--- src/rtl/skeeball_game_ctrl.sv ---
// skeeball_game_ctrl: skee-ball game sequencer with trigger edge detect, ball
// counting, saturating score, high-score tracking and FINISH auto-timeout.
module skeeball_game_ctrl #(
    parameter int NUM_BALLS = 9,
    parameter int PTS_W = 7,
    parameter int SCORE_W = 10,
    parameter int FINISH_CYCLES = 50000000,
    localparam int BALL_W = $clog2(NUM_BALLS + 1)
) (
    input  logic               clk,
    input  logic               reset,
    input  logic               trigger,
    input  logic               ball_valid,
    input  logic [PTS_W-1:0]   ball_points,
    output logic [1:0]         state,
    output logic               menu_state,
    output logic               playing_state,
    output logic               finish_state,
    output logic               score_state,
    output logic [BALL_W-1:0]  balls_left,
    output logic [SCORE_W-1:0] score,
    output logic [SCORE_W-1:0] high_score,
    output logic               new_high
);
    localparam int TW = $clog2(FINISH_CYCLES);
    typedef enum logic [1:0] {MENU, PLAYING, FINISH, LAST_SCORE} state_t;
    state_t st, st_d;
    logic trig_q, trig_pulse, last_ball, timeout;
    logic [TW-1:0] timer;
    logic [SCORE_W:0] sum;
    logic [SCORE_W-1:0] score_sat;

    assign trig_pulse = trigger & ~trig_q;
    assign sum = {1'b0, score} + (SCORE_W+1)'(ball_points);
    assign score_sat = sum[SCORE_W] ? '1 : sum[SCORE_W-1:0];
    assign last_ball = ball_valid && balls_left == BALL_W'(1);
    assign timeout = timer == TW'(FINISH_CYCLES - 1);

    assign state = st;
    assign menu_state = st == MENU;
    assign playing_state = st == PLAYING;
    assign finish_state = st == FINISH;
    assign score_state = st == LAST_SCORE;

    always_comb begin
        st_d = st;
        case (st)
            MENU:    st_d = trig_pulse ? PLAYING : MENU;
            PLAYING: st_d = (trig_pulse || last_ball) ? FINISH : PLAYING;
            FINISH:  st_d = (trig_pulse || timeout) ? LAST_SCORE : FINISH;
            default: st_d = trig_pulse ? MENU : LAST_SCORE;
        endcase
    end

    always_ff @(posedge clk or posedge reset)
        if (reset) st <= MENU;
        else st <= st_d;

    // trig_q resets high so a button held through reset cannot start a game
    always_ff @(posedge clk or posedge reset) begin
        if (reset) begin
            trig_q <= 1'b1;
            score <= '0;
            high_score <= '0;
            balls_left <= '0;
            new_high <= 1'b0;
            timer <= '0;
        end else begin
            trig_q <= trigger;
            timer <= (st == FINISH && st_d == FINISH) ? timer + TW'(1) : '0;
            case (st)
                MENU: if (trig_pulse) begin
                    score <= '0;
                    balls_left <= BALL_W'(NUM_BALLS);
                    new_high <= 1'b0;
                end
                PLAYING: if (ball_valid) begin
                    score <= score_sat;
                    balls_left <= balls_left - BALL_W'(1);
                end
                FINISH: if (timer == '0 && score > high_score) begin
                    high_score <= score;
                    new_high <= 1'b1;
                end
                default: ;
            endcase
        end
    end
endmodule

--- config.mk ---
export PLATFORM = ihp-sg13g2
export DESIGN_NAME = skeeball_game_ctrl
export DESIGN_NICKNAME = d
export VERILOG_FILES = /design/src/rtl/skeeball_game_ctrl.sv
export SDC_FILE = /design/constraint.sdc
export NUM_CORES = 1
export LEC_CHECK = 0
export BUFFER_PORTS_ARGS = -buffer_cell sg13g2_buf_2
export CORE_MARGIN = 20
export CORE_UTILIZATION = 58
export CTS_CLUSTER_SIZE = 6
export DETAILED_ROUTE_END_ITERATION = 8
export PLACE_DENSITY = 0.93
export SETUP_SLACK_MARGIN = 0.5
export SYNTH_ARGS = -nofsm -noshare
export SYNTH_HDL_FRONTEND = slang
export SYNTH_SLANG_ARGS = --single-unit
--- constraint.sdc ---
create_clock -name clk -period 1.5 [get_ports clk]
set_input_delay 0.225 -clock clk [delete_from_list [all_inputs] [get_ports clk]]
set_output_delay 0.225 -clock clk [all_outputs]
set_load 0.05 [all_outputs]
==> flow_metrics.py <==
metrics = {
    "logic_synthesis": {
        "synth_cell_types": 32,
        "synth_nets": 345,
        "syn_avg_cell_area_um2": 16.2,
        "synth_mux_area_share_pct": 2.68,
        "synth_compound_area_share_pct": 11.0,
        "yosysTopAreaCell": "dfrbpq_1",
        "synth_comb_area_leader": "simple AND/OR/NAND/NOR gates",
        "synth_most_common_cell": "dfrbpq_1",
        "synthFlopType": "dfrbpq_1",
        "synth_commonest_cells": "dfrbpq_1, nor2_1, inv_1",
        "synth_area_leaders": "dfrbpq_1, nor2_1, xor2_1",
        "yosys_warnings": 1,
        "synth-simple-area-share_pct": 24.2,
        "syn-cell-area_mm2": 0.00542,
        "ys_ff_latch": 54,
        "synth_xor_area_share_pct": 8.84,
        "syn_inst": 334,
        "synth-seq-area-share_pct": 48.8,
        "synth_top_area_share_pct": 48.8,
    },
    "placement": {
        "dp.cells": 399,
        "routabilityCongestion": 0.507,
        "placed_area_mm2": 0.00608,
        "port_buffers": 41,
        "dp_hpwl_mm": 8.00,
    },
    "layout": {
        "synthToLayoutAreaGrowth_pct": 33.4,
        "n_antenna_cell": 0,
        "drive_gt1_share_pct": 34.7,
        "stdcell_area_mm2": 0.00723,
        "finalNetCount": 486,
        "final-instance-count-excl-fill": 479,
    },
    "clock_tree": {
        "ctsHtreeMaxLevel": 3,
        "cts_buffer_depth": 2,
        "cts_num_sinks": 54,
        "cts_root_buf": "buf_4",
        "clk_pin_slew_worst_paths_ns": 0.06,
        "numCtsBuffers": 9,
        "tritoncts": "built",
        "insertion_delay_ns": 0.25,
    },
    "sta": {
        "skew_ns": 0.0106,
        "slew_headroom_pct": 87.5,
        "slew_violations": 0,
        "tightestPinTransition_ns": 0.313,
        "finalCriticalPeriod_ns": 1.65,
        "hold_violations": 0,
        "setup_viol": 18,
        "post-route-period-util_pct": 110,
        "rsz0062_at_grt": "true",
        "fin_ws_ns": -0.152,
        "drv_fanout": 0,
        "clock.fmax_mhz": 605,
    },
    "global_routing": {
        "grt_max_degree": 9,
        "grt_pass1_vias": 2918,
        "grt.total_usage_pct": 9.64,
        "grt_pass1_wl_mm": 19.7,
        "grt_overflow": 0,
        "grt_antenna_before_repair": 0,
    },
    "critical_path": {
        "cp_max_fo": 8,
        "worst_path_max_delay_cell": "dfrbpq_1",
        "slowest_delay_ns": 0.32,
        "crit_required_ns": 1.63,
        "critPathCaptureType": "register",
        "criticalPathCategory": "register to register",
        "worstPathCellList": "nor2b_1, a221oi_1, nand4_1, o21ai_1, a21o_1, a21o_1, buf_8, mux2_1",
        "worstPathArrival_ns": 1.78,
        "path_common_cell": "a21o_1",
        "startpoint_type": "register",
    },
    "outcome": {
        "violations": "negative setup slack",
        "status": "finished with violations",
    },
    "detailed_routing": {
        "initialDrtViolationCount": 520,
        "drt_wl_total_mm": 16.8,
        "vias_per_cell": 7.44,
        "dr.pass1.iters": 5,
        "routedWlPerCell_um": 35.0,
        "drc": 0,
        "postRouteAntennaNets": 0,
        "vias": 3562,
    },
    "die": {
        "core_mm2": 0.00875,
        "die_width_um": 137,
        "rows": 24,
        "die_h_um": 137,
        "io_pins": 42,
        "nWellTaps": 0,
        "start_util_pct": 61.9,
        "dieArea_mm2": 0.0187,
    },
    "power_and_ir_drop": {
        "peakVddDrop_mv": 12.0,
        "powerDensity_mw_per_mm2": 867,
        "cellInternalPower_w": 0.00386,
        "swShare_pct": 38.5,
        "pwr-share-seq_pct": 42.3,
        "switchingPower_w": 0.00241,
        "combPwrFrac_pct": 48.0,
        "p_leak_nw": 159,
        "clock_power_share_pct": 9.7,
    },
    "min_path": {
        "min_path_type": "input pin to register",
    },
    "flow_run": {
        "cap_viol_max_count": 0,
    },
}
state kept, by name, summed over array words and instances, names as in the netlist:
register	cells
balls_left	4
timer	26
high_score	10
state	2
new_high	1
trig_q	1
score	10
routing by layer:
layer / GRT usage (%) / wire length (um)
Metal5: 0 / 124
Metal4: 0.665 / 2580
Metal2: 26.1 / 7600
Metal3: 13.4 / 6460
stage by stage:
stage	total power, W	hold slack, ns	setup WS, ns	TNS (ns)	utilization [%]
global route	0.00646	0.0853	-0.227	-2.87	82.6
global placement	0.00468	0.279	0.0907	0	69.4
floorplan	0.00417	0.264	0.0134	0	-
finish	0.00627	0.109	-0.152	-1.75	82.6
CTS	0.00569	0.0974	0.0751	0	77.8
detailed placement	0.00477	0.289	0.0289	0	69.4
layout by cell type (no fill, tap or decap), types with 8 or more instances in the layout:
cell type / n
a21oi_1: 8
nand2_1: 13
nor2_1: 22
buf_1: 63
nor3_2: 8
xor2_1: 19
a221oi_1: 14
buf_2: 54
dfrbpq_2: 17
o21ai_1: 19
buf_4: 17
nand2_2: 8
buf_8: 15
and2_1: 11
inv_1: 27
dfrbpq_1: 37
xnor2_1: 14
mux2_1: 8
nand3_1: 11
nor2_2: 25
cells by family after synthesis:
kind of cell | Yosys count
XOR/XNOR | 33
multiplexers | 8
flip-flops | 54
AO/OA/AOI/OAI | 54
buffers and inverters | 38
AND/OR/NAND/NOR | 147
critical path, delay by kind of cell (launching register included):
family / cells / cell delay, ns
buf+inv: 1 / 0.11
flops: 1 / 0.32
mux: 1 / 0.17
compound gates: 4 / 0.61
simple gates: 2 / 0.32
worst paths after layout:
| kind | startpoint | to | slack (ns) | depth (start not counted) |
|---|---|---|---|---|
| max in group asynchronous | reset | score[8]$_DFFE_PP0P_ | 0.80 | 4 |
| hold reg to reg | high_score[9]$_DFFE_PP0P_ | high_score[9]$_DFFE_PP0P_ | 0.31 | 2 |
| setup reg to reg | score[6]$_DFFE_PP0P_ | high_score[6]$_DFFE_PP0P_ | -0.15 | 8 |
| setup / recovery | score[6]$_DFFE_PP0P_ | high_score[6]$_DFFE_PP0P_ | -0.15 | 8 |
| min in group asynchronous | reset | state[1]$_DFF_PP0_ | 0.19 | 2 |
| hold / removal | trigger | trig_q$_DFF_PP1_ | 0.11 | 2 |
power by group through the flow:
stage | Combinational, W | Clock, W | Sequential [W]
floorplan | 0.00105 | 0 | 0.00311
global placement | 0.00203 | 0 | 0.00265
detailed placement | 0.00211 | 0 | 0.00267
CTS | 0.00250 | 0.000581 | 0.00261
global route | 0.00314 | 0.000643 | 0.00267
finish | 0.00301 | 0.000609 | 0.00265
timing repair:
action | in CTS | in global routing
hold buffers | 0 | 0
setup endpoints to repair | 58 | 61
setup buffers | 38 | 27
pin swaps | 25 | 27
resized for setup | 61 | 39
cell type report:
cell class                      instances  area [um2]
Fill cell                             283        1520
Clock buffer                           13         160
Clock inverter                          2        10.9
Sequential cell                        54        2680
Inverter                               31         198
Multi-Input combinational cell        242        2760
Timing Repair Buffer                  137        1430
(Power assumes the default switching activity.)
